The PDK used here is IHP SG13G2 with a modified .lib file: the timing, capacitance and power values were changed, while the .lef, .gds and wire RC files are unchanged. All results below are for the modified .lib, and differ from what the original PDK gives.

$ cat config.mk
export PLATFORM = ihp-sg13g2
export DESIGN_NAME = issue_ctrl_unit_flat
export DESIGN_NICKNAME = d
export VERILOG_FILES = /design/src/rtl/issue_ctrl_unit_if.sv /design/src/rtl/issue_ctrl_unit.sv /design/src/flat_wrapper.sv
export SDC_FILE = /design/constraint.sdc
export NUM_CORES = 1
export LEC_CHECK = 0
export BUFFER_PORTS_ARGS = -buffer_cell sg13g2_buf_2
export CAP_MARGIN = 30
export CORE_ASPECT_RATIO = 0.7
export CORE_MARGIN = 24
export CORE_UTILIZATION = 66
export CTS_CLUSTER_SIZE = 4
export DETAILED_ROUTE_END_ITERATION = 8
export LIB_FILES = /design/modified/sg13g2_stdcell_typ_1p20V_25C.lib
export PLACE_DENSITY = 0.95
export SETUP_SLACK_MARGIN = 0.02
export SLEW_MARGIN = 20
export SYNTH_ARGS = -nofsm -noshare
export SYNTH_HDL_FRONTEND = slang
export SYNTH_SLANG_ARGS = --single-unit
$ cat constraint.sdc
create_clock -name clk -period 4.1 [get_ports clk]
set_input_delay 0.205 -clock clk [delete_from_list [all_inputs] [get_ports clk]]
set_output_delay 0.205 -clock clk [all_outputs]
set_load 0.01 [all_outputs]
$ cat src/rtl/issue_ctrl_unit_if.sv
// Issue control unit bus: decode-side offer, execute-side output register,
// writeback retire port and pending-write count.
// With ISSUE_CTRL_BRANCH_EN defined the bus also carries flush and is_branch.
interface issue_ctrl_unit_if #(
  parameter int REG_ADDR_W = 5
);
  // decode side
  logic                  in_valid;
  logic                  in_ready;
  logic [6:0]            opcode;
  logic [REG_ADDR_W-1:0] rs1;
  logic [REG_ADDR_W-1:0] rs2;
  logic [REG_ADDR_W-1:0] rd;
  // execute side
  logic                  out_valid;
  logic                  out_ready;
  logic                  rs1_re;
  logic                  rs2_re;
  logic                  rd_we;
  logic                  mem_re;
  logic                  mem_we;
  logic                  illegal;
  logic [REG_ADDR_W-1:0] out_rd;
  // writeback side
  logic                  wb_valid;
  logic [REG_ADDR_W-1:0] wb_rd;
  logic [3:0]            inflight;
`ifdef ISSUE_CTRL_BRANCH_EN
  logic                  flush;
  logic                  is_branch;

  modport master (
    output in_valid, opcode, rs1, rs2, rd, out_ready, wb_valid, wb_rd, flush,
    input  in_ready, out_valid, rs1_re, rs2_re, rd_we, mem_re, mem_we, illegal,
           out_rd, inflight, is_branch
  );

  modport slave (
    input  in_valid, opcode, rs1, rs2, rd, out_ready, wb_valid, wb_rd, flush,
    output in_ready, out_valid, rs1_re, rs2_re, rd_we, mem_re, mem_we, illegal,
           out_rd, inflight, is_branch
  );
`else
  modport master (
    output in_valid, opcode, rs1, rs2, rd, out_ready, wb_valid, wb_rd,
    input  in_ready, out_valid, rs1_re, rs2_re, rd_we, mem_re, mem_we, illegal,
           out_rd, inflight
  );

  modport slave (
    input  in_valid, opcode, rs1, rs2, rd, out_ready, wb_valid, wb_rd,
    output in_ready, out_valid, rs1_re, rs2_re, rd_we, mem_re, mem_we, illegal,
           out_rd, inflight
  );
`endif
endinterface

$ cat src/rtl/issue_ctrl_unit.sv
// Issue control unit: decodes the offered instruction, stalls it on RAW/WAW
// hazards against a per-register pending-write scoreboard or when the
// in-flight write budget is exhausted, and hands accepted instructions to a
// single output register with a valid/ready handshake.
// Optional feature macro: ISSUE_CTRL_BRANCH_EN (branch/jump decode, flush
// input, is_branch output).
module issue_ctrl_unit #(
  parameter int REG_NUM      = 32,
  parameter int REG_ADDR_W   = 5,
  parameter int MAX_INFLIGHT = 4
) (
  input  logic              clk,
  input  logic              rst,
  issue_ctrl_unit_if.slave  bus
);

  localparam int         ADDR_SPACE = 1 << REG_ADDR_W;
  localparam logic [3:0] MAX_CNT    = 4'(MAX_INFLIGHT);

  // decoded controls of the offered instruction
  logic dec_rs1_re, dec_rs2_re, dec_rd_we, dec_mem_re, dec_mem_we, dec_illegal;
`ifdef ISSUE_CTRL_BRANCH_EN
  logic dec_branch;
`endif

  // output register
  logic                  out_valid_q;
  logic                  rs1_re_q, rs2_re_q, rd_we_q, mem_re_q, mem_we_q, illegal_q;
  logic [REG_ADDR_W-1:0] out_rd_q;
`ifdef ISSUE_CTRL_BRANCH_EN
  logic                  is_branch_q;
`endif

  // scoreboard: one bit per address, bits for r0 and r>=REG_NUM tied to zero
  logic [ADDR_SPACE-1:0] pend_q, pend_d;
  logic [ADDR_SPACE-1:0] pend_eff;
  logic [ADDR_SPACE-1:0] set_vec, wb_clr_vec, fl_clr_vec;
  logic [3:0]            inflight_q, inflight_d;

  logic wb_ret;     // writeback that actually retires a pending write
  logic fl_ret;     // flush that drops the held entry's pending write
  logic writes_rd;  // offered instruction writes a real register
  logic hazard, full, in_ready, issue, do_set, out_clear;

  // opcode table; anything not listed is illegal and enables nothing
  always_comb begin
    dec_rs1_re  = 1'b0;
    dec_rs2_re  = 1'b0;
    dec_rd_we   = 1'b0;
    dec_mem_re  = 1'b0;
    dec_mem_we  = 1'b0;
    dec_illegal = 1'b0;
`ifdef ISSUE_CTRL_BRANCH_EN
    dec_branch  = 1'b0;
`endif
    case (bus.opcode)
      7'b0010011: begin dec_rs1_re = 1'b1; dec_rd_we = 1'b1; end
      7'b0110011: begin dec_rs1_re = 1'b1; dec_rs2_re = 1'b1; dec_rd_we = 1'b1; end
      7'b0110111,
      7'b0010111: dec_rd_we = 1'b1;
      7'b0000011: begin dec_rs1_re = 1'b1; dec_rd_we = 1'b1; dec_mem_re = 1'b1; end
      7'b0100011: begin dec_rs1_re = 1'b1; dec_rs2_re = 1'b1; dec_mem_we = 1'b1; end
`ifdef ISSUE_CTRL_BRANCH_EN
      7'b1100011: begin dec_rs1_re = 1'b1; dec_rs2_re = 1'b1; dec_branch = 1'b1; end
      7'b1101111: begin dec_rd_we = 1'b1; dec_branch = 1'b1; end
      7'b1100111: begin dec_rs1_re = 1'b1; dec_rd_we = 1'b1; dec_branch = 1'b1; end
`endif
      default:    dec_illegal = 1'b1;
    endcase
  end

  assign wb_ret     = bus.wb_valid & pend_q[bus.wb_rd];
  assign wb_clr_vec = ADDR_SPACE'(wb_ret) << bus.wb_rd;
  // a register being retired this cycle no longer blocks a reader or writer
  assign pend_eff   = pend_q & ~wb_clr_vec;

  assign writes_rd = dec_rd_we & (|bus.rd);
  // RAW on either source, or WAW on the destination
  assign hazard = (dec_rs1_re & pend_eff[bus.rs1]) |
                  (dec_rs2_re & pend_eff[bus.rs2]) |
                  (writes_rd  & pend_eff[bus.rd]);
  // a writeback that retires nothing frees no slot, so only wb_ret relieves full
  assign full   = (inflight_q == MAX_CNT) & writes_rd & ~wb_ret;

`ifdef ISSUE_CTRL_BRANCH_EN
  assign in_ready  = (~out_valid_q | bus.out_ready) & ~hazard & ~full & ~bus.flush;
  assign out_clear = bus.out_ready | bus.flush;
  assign fl_ret    = bus.flush & out_valid_q & rd_we_q & (|out_rd_q) &
                     pend_q[out_rd_q] & ~(wb_ret & (bus.wb_rd == out_rd_q));
`else
  assign in_ready  = (~out_valid_q | bus.out_ready) & ~hazard & ~full;
  assign out_clear = bus.out_ready;
  assign fl_ret    = 1'b0;
`endif

  assign issue      = bus.in_valid & in_ready;
  assign do_set     = issue & writes_rd;
  assign set_vec    = ADDR_SPACE'(do_set) << bus.rd;
  assign fl_clr_vec = ADDR_SPACE'(fl_ret) << out_rd_q;

  // per-register next state: a same-cycle set beats any clear
  for (genvar gi = 0; gi < ADDR_SPACE; gi++) begin : g_pend
    if (gi == 0 || gi >= REG_NUM) begin : g_tied
      assign pend_d[gi] = 1'b0;
    end else begin : g_live
      assign pend_d[gi] = set_vec[gi] | (pend_q[gi] & ~wb_clr_vec[gi] & ~fl_clr_vec[gi]);
    end
  end

  // set and retire of the same register in one cycle nets to no change
  assign inflight_d = inflight_q + 4'(do_set) - 4'(wb_ret) - 4'(fl_ret);

  // scoreboard and pending-write count
  always_ff @(posedge clk or posedge rst) begin
    if (rst) begin
      pend_q     <= '0;
      inflight_q <= '0;
    end else begin
      pend_q     <= pend_d;
      inflight_q <= inflight_d;
    end
  end

  // output register: load on issue, hold while stalled, drop valid when consumed
  always_ff @(posedge clk or posedge rst) begin
    if (rst) begin
      out_valid_q <= 1'b0;
      rs1_re_q    <= 1'b0;
      rs2_re_q    <= 1'b0;
      rd_we_q     <= 1'b0;
      mem_re_q    <= 1'b0;
      mem_we_q    <= 1'b0;
      illegal_q   <= 1'b0;
      out_rd_q    <= '0;
`ifdef ISSUE_CTRL_BRANCH_EN
      is_branch_q <= 1'b0;
`endif
    end else if (issue) begin
      out_valid_q <= 1'b1;
      rs1_re_q    <= dec_rs1_re;
      rs2_re_q    <= dec_rs2_re;
      rd_we_q     <= dec_rd_we;
      mem_re_q    <= dec_mem_re;
      mem_we_q    <= dec_mem_we;
      illegal_q   <= dec_illegal;
      out_rd_q    <= bus.rd;
`ifdef ISSUE_CTRL_BRANCH_EN
      is_branch_q <= dec_branch;
`endif
    end else if (out_clear) begin
      out_valid_q <= 1'b0;
    end
  end

  assign bus.in_ready  = in_ready;
  assign bus.out_valid = out_valid_q;
  assign bus.rs1_re    = rs1_re_q;
  assign bus.rs2_re    = rs2_re_q;
  assign bus.rd_we     = rd_we_q;
  assign bus.mem_re    = mem_re_q;
  assign bus.mem_we    = mem_we_q;
  assign bus.illegal   = illegal_q;
  assign bus.out_rd    = out_rd_q;
  assign bus.inflight  = inflight_q;
`ifdef ISSUE_CTRL_BRANCH_EN
  assign bus.is_branch = is_branch_q;
`endif

endmodule

$ cat src/flat_wrapper.sv
// flat-port wrapper written by rule: the top's interface ports become plain ports
module issue_ctrl_unit_flat 
#(
  parameter int REG_NUM      = 32,
  parameter int REG_ADDR_W   = 5,
  parameter int MAX_INFLIGHT = 4
)
  (clk, rst, bus_in_valid, bus_opcode, bus_rs1, bus_rs2, bus_rd, bus_out_ready, bus_wb_valid, bus_wb_rd, bus_in_ready, bus_out_valid, bus_rs1_re, bus_rs2_re, bus_rd_we, bus_mem_re, bus_mem_we, bus_illegal, bus_out_rd, bus_inflight);
  issue_ctrl_unit_if #(.REG_ADDR_W(REG_ADDR_W)) bus_i ();
  input  logic clk;
  input  logic rst;
  input wire logic [$bits(bus_i.in_valid)-1:0] bus_in_valid;
  input wire logic [$bits(bus_i.opcode)-1:0] bus_opcode;
  input wire logic [$bits(bus_i.rs1)-1:0] bus_rs1;
  input wire logic [$bits(bus_i.rs2)-1:0] bus_rs2;
  input wire logic [$bits(bus_i.rd)-1:0] bus_rd;
  input wire logic [$bits(bus_i.out_ready)-1:0] bus_out_ready;
  input wire logic [$bits(bus_i.wb_valid)-1:0] bus_wb_valid;
  input wire logic [$bits(bus_i.wb_rd)-1:0] bus_wb_rd;
  output wire logic [$bits(bus_i.in_ready)-1:0] bus_in_ready;
  output wire logic [$bits(bus_i.out_valid)-1:0] bus_out_valid;
  output wire logic [$bits(bus_i.rs1_re)-1:0] bus_rs1_re;
  output wire logic [$bits(bus_i.rs2_re)-1:0] bus_rs2_re;
  output wire logic [$bits(bus_i.rd_we)-1:0] bus_rd_we;
  output wire logic [$bits(bus_i.mem_re)-1:0] bus_mem_re;
  output wire logic [$bits(bus_i.mem_we)-1:0] bus_mem_we;
  output wire logic [$bits(bus_i.illegal)-1:0] bus_illegal;
  output wire logic [$bits(bus_i.out_rd)-1:0] bus_out_rd;
  output wire logic [$bits(bus_i.inflight)-1:0] bus_inflight;
  assign bus_i.in_valid = bus_in_valid;
  assign bus_i.opcode = bus_opcode;
  assign bus_i.rs1 = bus_rs1;
  assign bus_i.rs2 = bus_rs2;
  assign bus_i.rd = bus_rd;
  assign bus_i.out_ready = bus_out_ready;
  assign bus_i.wb_valid = bus_wb_valid;
  assign bus_i.wb_rd = bus_wb_rd;
  assign bus_in_ready = bus_i.in_ready;
  assign bus_out_valid = bus_i.out_valid;
  assign bus_rs1_re = bus_i.rs1_re;
  assign bus_rs2_re = bus_i.rs2_re;
  assign bus_rd_we = bus_i.rd_we;
  assign bus_mem_re = bus_i.mem_re;
  assign bus_mem_we = bus_i.mem_we;
  assign bus_illegal = bus_i.illegal;
  assign bus_out_rd = bus_i.out_rd;
  assign bus_inflight = bus_i.inflight;
  issue_ctrl_unit #(.REG_NUM(REG_NUM), .REG_ADDR_W(REG_ADDR_W), .MAX_INFLIGHT(MAX_INFLIGHT)) u_core (.clk(clk), .rst(rst), .bus(bus_i));
endmodule
$ cat ihp-sg13g2_excerpts/config.mk
# From ihp-sg13g2/config.mk (excerpt)
# The design's config.mk overrides what is set with ?=.
export DONT_USE_CELLS += \
sg13g2_lgcp_1 \
sg13g2_sighold \
sg13g2_slgcp_1 \
sg13g2_dfrbp_2
export MIN_ROUTING_LAYER    ?= Metal2
export MAX_ROUTING_LAYER    ?= Metal5
$ cat ihp-sg13g2_excerpts/tech.lef
# From ihp-sg13g2/lef/sg13g2_tech.lef (excerpt)
LAYER Metal2
  TYPE ROUTING ;
  DIRECTION VERTICAL ;
  PITCH 0.48 ;
  WIDTH 0.20 ;
END Metal2
LAYER Metal3
  TYPE ROUTING ;
  DIRECTION HORIZONTAL ;
  PITCH 0.42 ;
  WIDTH 0.20 ;
END Metal3
LAYER Metal4
  TYPE ROUTING ;
  DIRECTION VERTICAL ;
  PITCH 0.48 ;
  WIDTH 0.20 ;
END Metal4
LAYER Metal5
  TYPE ROUTING ;
  DIRECTION HORIZONTAL ;
  PITCH 0.42 ;
  WIDTH 0.20 ;
END Metal5
# From ihp-sg13g2/lef/sg13g2_stdcell.lef (excerpt)
SITE CoreSite
  CLASS CORE ;
  SIZE 0.48 BY 3.78 ;
END CoreSite
$ cat ihp-sg13g2_excerpts/setRC.tcl
# From ihp-sg13g2/setRC.tcl (excerpt)
# Resistance in kohm and capacitance in pF, per um of wire. Final timing uses extracted values instead.
set_layer_rc -layer Metal2 -resistance 2.53519E-03 -capacitance 1.69121E-04
set_layer_rc -layer Metal3 -resistance 1.54329E-03 -capacitance 1.82832E-04
set_layer_rc -layer Metal4 -resistance 6.31424E-04 -capacitance 1.66454E-04
set_layer_rc -layer Metal5 -resistance 6.84051E-04 -capacitance 8.57431E-05
set_wire_rc -signal -resistance 2.07259E-03 -capacitance 1.73072E-04
set_wire_rc -clock -resistance 2.48603E-03 -capacitance 1.44812E-04
$ cat ihp-sg13g2_excerpts/modified/cells.lib
/* Modified .lib (not the original IHP SG13G2 values) */
/* An excerpt, not the whole library; the values are the modified ones that the flow read. It holds,
   for a selection of cell families, the type with the most total area after synthesis of run 1.
   Some cells of the worst setup path after synthesis of run 1 are included. Delay tables are given
   for some arcs of that path, cut to the rows and columns near its slews and loads. Where several
   tables fit an arc's edges, the slowest sets its delay; tables that set no delay on this path are
   left out. Further tables are examples, with their first few index points only. Other cells,
   attributes and tables are omitted. */
/* /design/modified/sg13g2_stdcell_typ_1p20V_25C.lib (modified) */
library (sg13g2_stdcell_typ_1p20V_25C) {
  delay_model : table_lookup;
  capacitive_load_unit (1,pf);
  leakage_power_unit : "1pW";
  time_unit : "1ns";
  voltage_unit : "1V";
  nom_voltage : 1.2;
  power_lut_template (POWER_7x7ds1) {
    variable_1 : input_transition_time;
    variable_2 : total_output_net_capacitance;
  }
  lu_table_template (TIMING_DELAY_7x7ds1) {
    variable_1 : input_net_transition;
    variable_2 : total_output_net_capacitance;
  }
  power_lut_template (passive_POWER_7x1ds1) {
    variable_1 : input_transition_time;
  }
  cell (sg13g2_a221oi_1) {
    area : 14.5152;
    cell_leakage_power : 102.606;
    pin (Y) {
      direction : "output";
      function : "!((A1*A2)+(B1*B2)+C1)";
      max_capacitance : 0.3;
      timing () {
        related_pin : "B1";
        timing_sense : negative_unate;
        timing_type : combinational;
        when : "(A1 * !A2 * B2 * !C1)";
        cell_fall (TIMING_DELAY_7x7ds1) {
          index_1 ("0.0966, 0.174");
          index_2 ("0.001, 0.0234, 0.039");
          values ( \
            "0.0803246, 0.190182, 0.257654", \
            "0.101202, 0.229029, 0.299992" \
          );
        }
      }
    }
    pin (A1) {
      direction : "input";
      capacitance : 0.00234357;
    }
    pin (A2) {
      direction : "input";
      capacitance : 0.00237195;
    }
    pin (B1) {
      direction : "input";
      capacitance : 0.00231038;
    }
    pin (B2) {
      direction : "input";
      capacitance : 0.00238627;
    }
    pin (C1) {
      direction : "input";
      capacitance : 0.00225616;
    }
  }
  cell (sg13g2_and2_1) {
    area : 9.072;
    cell_leakage_power : 64.6767;
    pin (X) {
      direction : "output";
      function : "(A*B)";
      max_capacitance : 0.3;
    }
    pin (A) {
      direction : "input";
      capacitance : 0.00175437;
    }
    pin (B) {
      direction : "input";
      capacitance : 0.00174992;
    }
  }
  cell (sg13g2_and3_1) {
    area : 12.7008;
    pin (X) {
      direction : "output";
      function : "(A*B*C)";
      max_capacitance : 0.3;
      timing () {
        related_pin : "A";
        timing_sense : positive_unate;
        timing_type : combinational;
        cell_rise (TIMING_DELAY_7x7ds1) {
          index_1 ("0.0966, 0.174");
          index_2 ("0.001, 0.0234, 0.039");
          values ( \
            "0.139955, 0.227491, 0.278379", \
            "0.166576, 0.255877, 0.306791" \
          );
        }
      }
    }
    pin (A) {
      direction : "input";
      capacitance : 0.00174965;
    }
    pin (B) {
      direction : "input";
      capacitance : 0.00173494;
    }
    pin (C) {
      direction : "input";
      capacitance : 0.00174051;
    }
  }
  cell (sg13g2_buf_1) {
    area : 7.2576;
    cell_leakage_power : 87.1504;
    pin (X) {
      direction : "output";
      function : "A";
      max_capacitance : 0.3;
      timing () {
        related_pin : "A";
        timing_sense : positive_unate;
        timing_type : combinational;
        cell_fall (TIMING_DELAY_7x7ds1) {
          index_1 ("0.0186, 0.0966");
          index_2 ("0.001, 0.0234, 0.039");
          values ( \
            "0.0574411, 0.117601, 0.155624", \
            "0.0931746, 0.154928, 0.193023" \
          );
        }
      }
    }
    pin (A) {
      direction : "input";
      capacitance : 0.00151647;
    }
  }
  cell (sg13g2_dfrbpq_1) {
    area : 48.9888;
    cell_leakage_power : 398.202;
    pin (Q) {
      direction : "output";
      function : "IQ";
      max_capacitance : 0.3;
      timing () {
        related_pin : "CLK";
        timing_sense : non_unate;
        timing_type : rising_edge;
        cell_rise (TIMING_DELAY_7x7ds1) {
          index_1 ("0.0186, 0.0966");
          index_2 ("0.001, 0.0234");
          values ( \
            "0.15006, 0.212694", \
            "0.186128, 0.249314" \
          );
        }
      }
    }
    pin (CLK) {
      direction : "input";
      capacitance : 0.00210496;
      internal_power () {
        rise_power (passive_POWER_7x1ds1) {
          index_1 ("0.0186, 0.0966, 0.174");
          values ( \
            "0.0121515, 0.0117266, 0.0117556" \
          );
        }
      }
    }
    pin (D) {
      direction : "input";
      capacitance : 0.00107891;
    }
    pin (RESET_B) {
      direction : "input";
      capacitance : 0.00386586;
    }
    ff (IQ,IQN) {
      clear : "RESET_B'";
      clocked_on : "CLK";
      next_state : "D";
    }
  }
  cell (sg13g2_inv_1) {
    area : 5.4432;
    cell_leakage_power : 28.3514;
    pin (Y) {
      direction : "output";
      function : "!(A)";
      max_capacitance : 0.3;
      timing () {
        related_pin : "A";
        timing_sense : negative_unate;
        timing_type : combinational;
        cell_rise (TIMING_DELAY_7x7ds1) {
          index_1 ("0.0186, 0.0966");
          index_2 ("0.001, 0.0234, 0.039");
          values ( \
            "0.0191252, 0.0789541, 0.119167", \
            "0.0370451, 0.118462, 0.160278" \
          );
        }
      }
    }
    pin (A) {
      direction : "input";
      capacitance : 0.00252336;
    }
  }
  cell (sg13g2_mux2_1) {
    area : 18.144;
    cell_leakage_power : 123.169;
    pin (X) {
      direction : "output";
      function : "(!S*A0)+(S*A1)";
      max_capacitance : 0.3;
      timing () {
        related_pin : "S";
        timing_sense : negative_unate;
        timing_type : combinational;
        when : "(A0 * !A1)";
        cell_rise (TIMING_DELAY_7x7ds1) {
          index_1 ("0.0186, 0.0966");
          index_2 ("0.001, 0.0234");
          values ( \
            "0.129429, 0.20698", \
            "0.166727, 0.244394" \
          );
        }
      }
      internal_power () {
        related_pin : "S";
        rise_power (POWER_7x7ds1) {
          index_1 ("0.0186, 0.0966");
          index_2 ("0.001, 0.0234, 0.039");
          values ( \
            "0.0174274, 0.0181582, 0.018211", \
            "0.017252, 0.0179457, 0.0180578" \
          );
        }
      }
    }
    pin (A0) {
      direction : "input";
      capacitance : 0.00250249;
    }
    pin (A1) {
      direction : "input";
      capacitance : 0.00259615;
    }
    pin (S) {
      direction : "input";
      capacitance : 0.00454528;
    }
  }
  cell (sg13g2_nand2_1) {
    area : 7.2576;
    cell_leakage_power : 43.0602;
    pin (Y) {
      direction : "output";
      function : "!(A*B)";
      max_capacitance : 0.3;
    }
    pin (A) {
      direction : "input";
      capacitance : 0.00251076;
    }
    pin (B) {
      direction : "input";
      capacitance : 0.00259096;
    }
  }
  cell (sg13g2_nand2_2) {
    area : 10.8864;
    pin (Y) {
      direction : "output";
      function : "!(A*B)";
      max_capacitance : 0.6;
      timing () {
        related_pin : "B";
        timing_sense : negative_unate;
        timing_type : combinational;
        cell_fall (TIMING_DELAY_7x7ds1) {
          index_1 ("0.0186, 0.0966, 0.174");
          index_2 ("0.001, 0.0468");
          values ( \
            "0.029515, 0.117203", \
            "0.0504728, 0.149735", \
            "0.0622391, 0.177499" \
          );
        }
      }
    }
    pin (A) {
      direction : "input";
      capacitance : 0.00486471;
    }
    pin (B) {
      direction : "input";
      capacitance : 0.00497042;
    }
  }
  cell (sg13g2_nor2_1) {
    area : 7.2576;
    cell_leakage_power : 65.5096;
    pin (Y) {
      direction : "output";
      function : "!(A+B)";
      max_capacitance : 0.3;
      timing () {
        related_pin : "B";
        timing_sense : negative_unate;
        timing_type : combinational;
        cell_fall (TIMING_DELAY_7x7ds1) {
          index_1 ("0.0186, 0.0966, 0.174");
          index_2 ("0.001, 0.0234");
          values ( \
            "0.0265458, 0.0892261", \
            "0.0522678, 0.144935", \
            "0.0659978, 0.18653" \
          );
        }
      }
    }
    pin (A) {
      direction : "input";
      capacitance : 0.00212848;
    }
    pin (B) {
      direction : "input";
      capacitance : 0.00204334;
    }
  }
  cell (sg13g2_o21ai_1) {
    area : 9.072;
    cell_leakage_power : 89.9144;
    pin (Y) {
      direction : "output";
      function : "!((A1+A2)*B1)";
      max_capacitance : 0.3;
      timing () {
        related_pin : "A1";
        timing_sense : negative_unate;
        timing_type : combinational;
        cell_rise (TIMING_DELAY_7x7ds1) {
          index_1 ("0.0186, 0.0966, 0.174");
          index_2 ("0.001, 0.0234");
          values ( \
            "0.0761993, 0.254935", \
            "0.108697, 0.291876", \
            "0.129828, 0.323492" \
          );
        }
      }
      internal_power () {
        related_pin : "B1";
        rise_power (POWER_7x7ds1) {
          index_1 ("0.0186, 0.0966, 0.174");
          index_2 ("0.001, 0.0234");
          values ( \
            "0.00191602, 0.00249704", \
            "0.0017425, 0.00223001", \
            "0.00191025, 0.00206635" \
          );
        }
      }
    }
    pin (A1) {
      direction : "input";
      capacitance : 0.00269724;
    }
    pin (A2) {
      direction : "input";
      capacitance : 0.00267248;
    }
    pin (B1) {
      direction : "input";
      capacitance : 0.0025677;
    }
  }
  cell (sg13g2_or3_1) {
    area : 12.7008;
    pin (X) {
      direction : "output";
      function : "(A+B+C)";
      max_capacitance : 0.3;
      timing () {
        related_pin : "B";
        timing_sense : positive_unate;
        timing_type : combinational;
        cell_fall (TIMING_DELAY_7x7ds1) {
          index_1 ("0.0186, 0.0966");
          index_2 ("0.001, 0.0234");
          values ( \
            "0.149885, 0.23762", \
            "0.182838, 0.270887" \
          );
        }
      }
    }
    pin (A) {
      direction : "input";
      capacitance : 0.00181596;
    }
    pin (B) {
      direction : "input";
      capacitance : 0.00176934;
    }
    pin (C) {
      direction : "input";
      capacitance : 0.00168216;
    }
  }
  cell (sg13g2_or4_1) {
    area : 14.5152;
    cell_leakage_power : 100.528;
    pin (X) {
      direction : "output";
      function : "(A+B+C+D)";
      max_capacitance : 0.3;
    }
    pin (A) {
      direction : "input";
      capacitance : 0.00181149;
    }
    pin (B) {
      direction : "input";
      capacitance : 0.001748;
    }
    pin (C) {
      direction : "input";
      capacitance : 0.00172507;
    }
    pin (D) {
      direction : "input";
      capacitance : 0.0016676;
    }
  }
  cell (sg13g2_xor2_1) {
    area : 14.5152;
    cell_leakage_power : 170.032;
    pin (X) {
      direction : "output";
      function : "(A^B)";
      max_capacitance : 0.3;
      timing () {
        related_pin : "A";
        timing_sense : non_unate;
        timing_type : combinational;
        cell_rise (TIMING_DELAY_7x7ds1) {
          index_1 ("0.0186, 0.0966");
          index_2 ("0.001, 0.0234");
          values ( \
            "0.0405211, 0.13156", \
            "0.0602643, 0.154399" \
          );
        }
      }
    }
    pin (A) {
      direction : "input";
      capacitance : 0.00430895;
    }
    pin (B) {
      direction : "input";
      capacitance : 0.00385171;
    }
  }
}
# results with the modified .lib
The excerpt's cells in the synthesized netlist of run 1 --
Cells by type:
- dfrbpq_1 | number 47, area of all instances 2302.5 sq um
- o21ai_1 | number 80, area of all instances 725.8 sq um
- mux2_1 | number 38, area of all instances 689.5 sq um
- nand2_1 | number 48, area of all instances 348.4 sq um
- nor2_1 | number 45, area of all instances 326.6 sq um
- a221oi_1 | number 18, area of all instances 261.3 sq um
- buf_1 | number 34, area of all instances 246.8 sq um
- inv_1 | number 41, area of all instances 223.2 sq um
- and2_1 | number 14, area of all instances 127.0 sq um
- or4_1 | number 5, area of all instances 72.6 sq um
- xor2_1 | number 5, area of all instances 72.6 sq um
- and3_1 | number 5, area of all instances 63.5 sq um
- nand2_2 | number 5, area of all instances 54.4 sq um
- or3_1 | number 1, area of all instances 12.7 sq um
- types not in the excerpt (22) | number 176, area of all instances 1988.4 sq um
- all cells | number 562, area of all instances 7515.1 sq um

Cell delays on the worst setup path before layout of run 1 --
Ideal clock, no wire load.
Start of the path: path kind input-to-reg, input arrival 0.2050 ns
Arcs:
- buf_16 | timing arc A->X, edge in and out fall->fall, slew at the input 0.0000 ns, load 0.0408 pF, arc delay 0.0669 ns
- buf_16 | timing arc A->X, edge in and out fall->fall, slew at the input 0.0250 ns, load 0.0316 pF, arc delay 0.0781 ns
- mux2_1 | timing arc S->X, edge in and out fall->rise, slew at the input 0.0241 ns, load 0.0021 pF, arc delay 0.1358 ns
- nor2_1 | timing arc B->Y, edge in and out rise->fall, slew at the input 0.0325 ns, load 0.0104 pF, arc delay 0.0598 ns
- nor4_2 | timing arc A->Y, edge in and out fall->rise, slew at the input 0.0570 ns, load 0.0074 pF, arc delay 0.1960 ns
- a22oi_1 | timing arc A2->Y, edge in and out rise->fall, slew at the input 0.1527 ns, load 0.0015 pF, arc delay 0.0998 ns
- buf_1 | timing arc A->X, edge in and out fall->fall, slew at the input 0.0538 ns, load 0.0096 pF, arc delay 0.0970 ns
- or3_1 | timing arc B->X, edge in and out fall->fall, slew at the input 0.0441 ns, load 0.0048 pF, arc delay 0.1756 ns
- a221oi_1 | timing arc B1->Y, edge in and out fall->rise, slew at the input 0.0467 ns, load 0.0051 pF, arc delay 0.1479 ns
- a221oi_1 | timing arc B1->Y, edge in and out rise->fall, slew at the input 0.1398 ns, load 0.0023 pF, arc delay 0.0990 ns
- a221oi_1 | timing arc B1->Y, edge in and out fall->rise, slew at the input 0.0772 ns, load 0.0060 pF, arc delay 0.1675 ns
- and3_1 | timing arc A->X, edge in and out rise->rise, slew at the input 0.1509 ns, load 0.0152 pF, arc delay 0.2148 ns
- nand2_2 | timing arc B->Y, edge in and out rise->fall, slew at the input 0.0925 ns, load 0.0146 pF, arc delay 0.0788 ns
- buf_8 | timing arc A->X, edge in and out fall->fall, slew at the input 0.0541 ns, load 0.0430 pF, arc delay 0.1034 ns
- mux2_1 | timing arc S->X, edge in and out fall->rise, slew at the input 0.0355 ns, load 0.0011 pF, arc delay 0.1378 ns
End of the path: data arrival time 2.0632 ns, required time 3.9860 ns, path slack 1.9228 ns

# results with the modified .lib
==> results of run 1 <==
[worst max-delay path, cell delays in order]
cell and delay, ns:
buf_2 0.07, buf_1 0.19, buf_1 0.21, mux2_1 0.16, nor2_1 0.07, nor4_1 0.29, o21ai_1 0.30, o21ai_1 0.30
mux4_1 0.30, a221oi_1 0.10, a221oi_1 0.26, and3_1 0.37, nand2_2 0.22, o21ai_1 0.18
[cells in the mapped netlist, types with 4 or more instances]
| cell | count | area share (%) |
|---|---|---|
| buf_1 | 34 | 3.3 |
| nand3b_1 | 5 | 0.85 |
| a21oi_1 | 14 | 1.7 |
| and2_1 | 14 | 1.7 |
| nand2b_1 | 17 | 2.1 |
| inv_1 | 41 | 3.0 |
| mux2_1 | 38 | 9.2 |
| nand4_1 | 5 | 0.72 |
| nand2_1 | 48 | 4.6 |
| a21o_1 | 10 | 1.7 |
| a22oi_1 | 5 | 0.72 |
| o21ai_1 | 80 | 9.7 |
| nand2_2 | 5 | 0.72 |
| xor2_1 | 5 | 0.97 |
| a21oi_2 | 4 | 0.77 |
| nand3_1 | 26 | 3.1 |
| or2_1 | 7 | 0.85 |
| nor2b_1 | 19 | 2.3 |
| dfrbpq_1 | 47 | 31 |
| nor2_1 | 45 | 4.3 |
| or4_1 | 5 | 0.97 |
| nor4_1 | 18 | 2.6 |
| a221oi_1 | 18 | 3.5 |
| buf_2 | 8 | 0.97 |
| nor3_1 | 18 | 2.2 |
| and3_1 | 5 | 0.85 |
[report_power, final]
group	switching [W]	internal, W	total, W
logic	0.000132	0.000161	0.000294
registers	0.0000313	0.000746	0.000777
clock network	0.0000865	0.000100	0.000187
[metrics by stage]
stage,cells,total power [W]
floorplan,562,0.000983
global placement,593,0.00106
detailed placement,593,0.00107
CTS,603,0.00125
global route,603,0.00129
finish,603,0.00126
[layout by cell type, fill, tap and decap left out, types with 19 or more instances in the layout]
cell type / n
dfrbpq_1: 47
inv_1: 42
o21ai_1: 80
mux2_1: 38
nor2b_1: 19
nor2_1: 45
buf_1: 31
buf_2: 48
nand3_1: 26
nand2_1: 48
[per-layer routing]
layer | part of all wire (%) | wire, um | up-vias | track usage [%]
Metal5 | 4.5 | 976 | - | 1.28
Metal4 | 12 | 2700 | 89 | 1.87
Metal3 | 44 | 9630 | 508 | 19.8
Metal2 | 39 | 8600 | 2129 | 25.8
Metal1 | - | - | 2081 | -
[cell type report]
cell class                      instances  share of cell area, %
Clock inverter                          1                 0.0696
Clock buffer                            9                   1.67
Sequential cell                        47                   29.5
Multi-Input combinational cell        426                   57.5
Inverter                               41                   2.86
Timing Repair Buffer                   79                   8.45
[kinds of logic (layout without fill, tap and decap cells)]
logic type / count (synthesis) / in the layout / share of synthesized area [%]
flip-flops: 47 / 47 / 30.6
XOR/XNOR: 8 / 8 / 1.55
multiplexers: 40 / 40 / 10.2
buffers and inverters: 89 / 130 / 9.56
AND/OR/NAND/NOR: 247 / 247 / 30.1
AO/OA/AOI/OAI: 131 / 131 / 18.0
[flip-flops by register name (all words and copies together) (netlist names)]
name	flops
u_core.bus.illegal	1
u_core.bus.inflight	4
u_core.bus.mem_re	1
u_core.bus.mem_we	1
u_core.bus.out_rd	5
u_core.bus.out_valid	1
u_core.bus.rd_we	1
u_core.bus.rs1_re	1
u_core.bus.rs2_re	1
u_core.pend_q	31
[worst paths after layout]
path | cells after the start | slack [ns] | to | startpoint
min in group asynchronous | 2 | 0.20 | u_core.bus.mem_re | rst
max in group asynchronous | 6 | 2.92 | u_core.pend_q[18] | rst
worst max-delay path | 14 | 0.96 | u_core.pend_q[19] | bus_wb_rd[2]
worst max register to register | 11 | 1.10 | u_core.pend_q[19] | u_core.pend_q[22]
worst min-delay path | 3 | 0.17 | u_core.bus.out_valid | bus_out_ready
worst min register to register | 1 | 0.26 | u_core.bus.inflight[3] | u_core.bus.inflight[3]
==> flow_summary.toml, run 1 <==
[outcome]
outcome = "finished, final reports clean"

[layout]
final_area_mm2 = 0.00782
fin_nets = 636
syn2layout_area_growth_pct = 4.01
multi_input_area_mm2 = 0.00449
utilization_pct = 73.9
seq_area_mm2 = 0.00230
fill_cells = 520
drive_gt1_share_pct = 11.9
diodes = 0

[sta]
max_freq_mhz = 319
slew_viol_final = 0
finClkSkew_ns = 0.00310
worst_pin_slew_ns = 0.450
setup_viol = 0
grt_setup_unrepaired = "false"
timing.final.ws_setup_ns = 0.961
maxSlewHeadroom_pct = 82.1
fin_tns_setup_ns = 0
finalCritPeriodShare_pct = 76.6
holdWs_ns = 0.171
finalHoldViolCount = 0
drv_fanout = 0
finalCriticalPeriod_ns = 3.14

[cts]
cts_buffers = 9
clock_sinks = 47
htreeDepth = 3
clockRootBuffer = "buf_4"
ctsHoldBuffers = 0
clk_pin_slew_ns = 0.05
cts_tree = "done"
ctsResizeCount = 0
clk_latency_ns = 0.24
cts_buffer_depth = 2
cts_setup_buffers = 0

[yosys]
yosysUniqueCellTypes = 36
yosys_warnings = 1
synth_area_per_cell_um2 = 13.4
ys_seq_elements = 47
synth-main-ff-cell = "dfrbpq_1"
synth_nets = 594
syn-cell-area_mm2 = 0.00752
synthCells = 562
synth_seq_area_share_pct = 30.6

[pwr]
p_leak_nw = 168
power_density_mw_per_mm2 = 161
ir_drop_v = 0.00145

[placement]
placed_area_mm2 = 0.00768
dp_hpwl_um = 18000
gpl.final_weighted_congestion = 0.637
io_buffers = 48
pre_cts_ws_ns = 0.945

[floorplan]
core_mm2 = 0.0106
num_rows = 22
die_area_mm2 = 0.0241
die_x_um = 176
io_pins = 49
initial_core_util_pct = 71.0
die_h_um = 137
nWellTaps = 0

[critical_path]
crit_type = "in -> reg"
critPathRequiredTime_ns = 4.20
start_kind = "primary input"
end_kind = "flop"
cp_max_fo = 8
cp.arrival_ns = 3.24

[flow_run]
drv_cap = 0

[global_route]
grtUsageTotal_pct = 12.0
grt_pass1_wl_um = 33100
antenna_found_initial = 0
grt_start_max_net_pins = 9
grt_overflow = 0
first_global_vias = 4652

[detailed_routing]
drt-pass1-iter-count = 7
totalWireLength_um = 21900
routedWlPerCell_um = 36.3
drc = 0
vias = 4807
ant_nets = 0
via_per_inst = 7.97
drtIter0Drc = 692

[min_path]
hold_class = "in -> reg"
Note: power is estimated with default switching activity, not from simulation.
==> run 2: changes to the inputs <==
Settings changed: CORE_UTILIZATION 66 to 55, PLACE_DENSITY 0.95 to 0.87.
Clock period 4.1 ns to 2.6 ns, I/O delays scaled along.
# results with the modified .lib
==> run 2 against run 1 <==
  * Sequential power up 58%
  * Critical path type unchanged
  * Largest cell class unchanged
  * Design area rose by 7.4%
  * Critical endpoint unchanged
  * The flow now finishes with violations (setup timing)
  * Largest power group unchanged
  * Count of clock-buffer cells in the layout is the same
==> flow_summary.toml, run 2 (synthesis results as in run 1) <==
[layout]
drive_gt1_share_pct = 13.9
syn2layout_area_growth_pct = 11.7
diodes = 0
top_register = "u_core.pend_q"
final_common_cell = "o21ai_1"
final_area_mm2 = 0.00839
fill_cells = 686
fin_nets = 693
mostFrequentLayoutCells = "80 x o21ai_1, 73 x buf_1, 62 x buf_2"
largest_register_ff_count = 31

[floorplan]
io_pins = 49
nWellTaps = 0
core_mm2 = 0.0132
initial_core_util_pct = 56.9
die_area_mm2 = 0.0274
num_rows = 25
die_h_um = 146
die_x_um = 188

[sta]
worst_pin_slew_ns = 0.441
timing.final.ws_setup_ns = -0.000397
slew_viol_final = 0
finalHoldViolCount = 0
finClkSkew_ns = 0.00311
drv_fanout = 0
maxSlewHeadroom_pct = 82.4
setup_viol = 1
max_freq_mhz = 385
finalCriticalPeriod_ns = 2.60
finalCritPeriodShare_pct = 100

[critical_path]
crit_type = "in -> reg"
critPathRequiredTime_ns = 2.63
cp.arrival_ns = 2.63
critPathTopFamily = "compound AO/OA/AOI/OAI gates"
critPathMaxStageDelay_ns = 0.23
path_buf_inv = 5
start_kind = "primary input"
cp_max_fo = 8
end_kind = "flop"
worstPathCellList = "buf_2, buf_4, buf_2, buf_1, nor2b_2, nand3_1, o21ai_1, nor2_1, a21o_1, a221oi_1, a221oi_1, a221oi_1, and3_1, buf_2, nand2_2, o21ai_1"
crit_slowest_cell = "o21ai_1"

[global_route]
antenna_found_initial = 0
grt_overflow = 0
grtUsageTotal_pct = 10.4
first_global_vias = 4741
grt_start_max_net_pins = 9
grt_pass1_wl_um = 32700

[pwr]
power_w = 0.00217
p_leak_nw = 291
ir_drop_v = 0.00334
power_density_mw_per_mm2 = 259

[outcome]
outcome = "complete, but fails checks"
violations = "setup timing"

[detailed_routing]
drc = 0
via_per_inst = 7.32
routedWlPerCell_um = 33.2
ant_nets = 0
drt-pass1-iter-count = 4
vias = 4834
drtIter0Drc = 430
totalWireLength_um = 21900

[cts]
cts_buffer_depth = 2
htreeDepth = 3
ctsHoldBuffers = 0
cts_tree = "done"
clk_pin_slew_ns = 0.03
clockRootBuffer = "buf_8"
cts_buffers = 9
clock_sinks = 47
clk_latency_ns = 0.17

[placement]
placed_area_mm2 = 0.00803
gpl.final_weighted_congestion = 0.633
dp_hpwl_um = 17900
io_buffers = 48

[min_path]
hold_class = "in -> reg"

[flow_run]
drv_cap = 0
[run 2: cell type report]
cell class,count,area (um^2),share of cell area [%]
inverters,41,223,2.66
clock inverters,1,5.44,0.0649
multi-input cells,426,4540,54.1
clock buffers,9,212,2.53
flip-flops and latches,47,2300,27.4
repair buffers,136,1110,13.2
[run 2: per-layer routing]
| layer | global-route usage, % | wire length [um] | up-vias |
|---|---|---|---|
| Metal2 | 22.7 | 9000 | 2198 |
| Metal5 | 0.746 | 763 | - |
| Metal3 | 18.0 | 10200 | 383 |
| Metal4 | 0.797 | 1980 | 56 |
| Metal1 | - | - | 2197 |
[run 2: where the power goes]
| part | internal [W] | total [W] | switching (W) |
|---|---|---|---|
| Combinational | 0.000273 | 0.000480 | 0.000207 |
| Sequential | 0.00118 | 0.00123 | 0.0000444 |
| Clock | 0.000314 | 0.000469 | 0.000155 |
| Total | 0.00177 | 0.00217 | 0.000407 |
[run 2: worst paths after layout]
| path | depth (start not counted) | start | endpoint | slack, ns |
|---|---|---|---|---|
| max in group asynchronous | 5 | rst | u_core.pend_q[7] | 1.64 |
| setup / recovery | 16 | bus_wb_rd[2] | u_core.pend_q[19] | -0.0004 |
| hold reg to reg | 1 | u_core.bus.inflight[3] | u_core.bus.inflight[3] | 0.24 |
| min in group asynchronous | 2 | rst | u_core.pend_q[25] | 0.26 |
| setup reg to reg | 13 | u_core.pend_q[15] | u_core.pend_q[19] | 0.05 |
| hold / removal | 3 | bus_out_ready | u_core.bus.out_valid | 0.17 |
[run 2: repair_timing]
item                                    CTS  global route
gates resized for setup                   1             7
hold endpoints to repair                  0             0
endpoints found under the setup margin    2            35
pin swaps                                 0            11
setup buffers                             0            12
[run 2: through the flow]
stage | setup WS, ns | hold slack (ns) | TNS, ns | util [%] | std cells
floorplan | 0.498 | 0.251 | 0 | - | 562
global placement | 0.0137 | 0.241 | 0 | 60.8 | 638
detailed placement | -0.0764 | 0.240 | -1.23 | 60.8 | 638
CTS | 0.0608 | 0.151 | 0 | 62.5 | 648
global route | -0.0195 | 0.165 | -0.0475 | 63.6 | 660
finish | -0.000397 | 0.166 | -0.000397 | 63.6 | 660
[run 2: tightest hold or removal path, delay by kind of cell]
kind,cells,cell delay [ns]
AND/OR/NAND/NOR,2,0.12
buffers and inverters,1,0.06
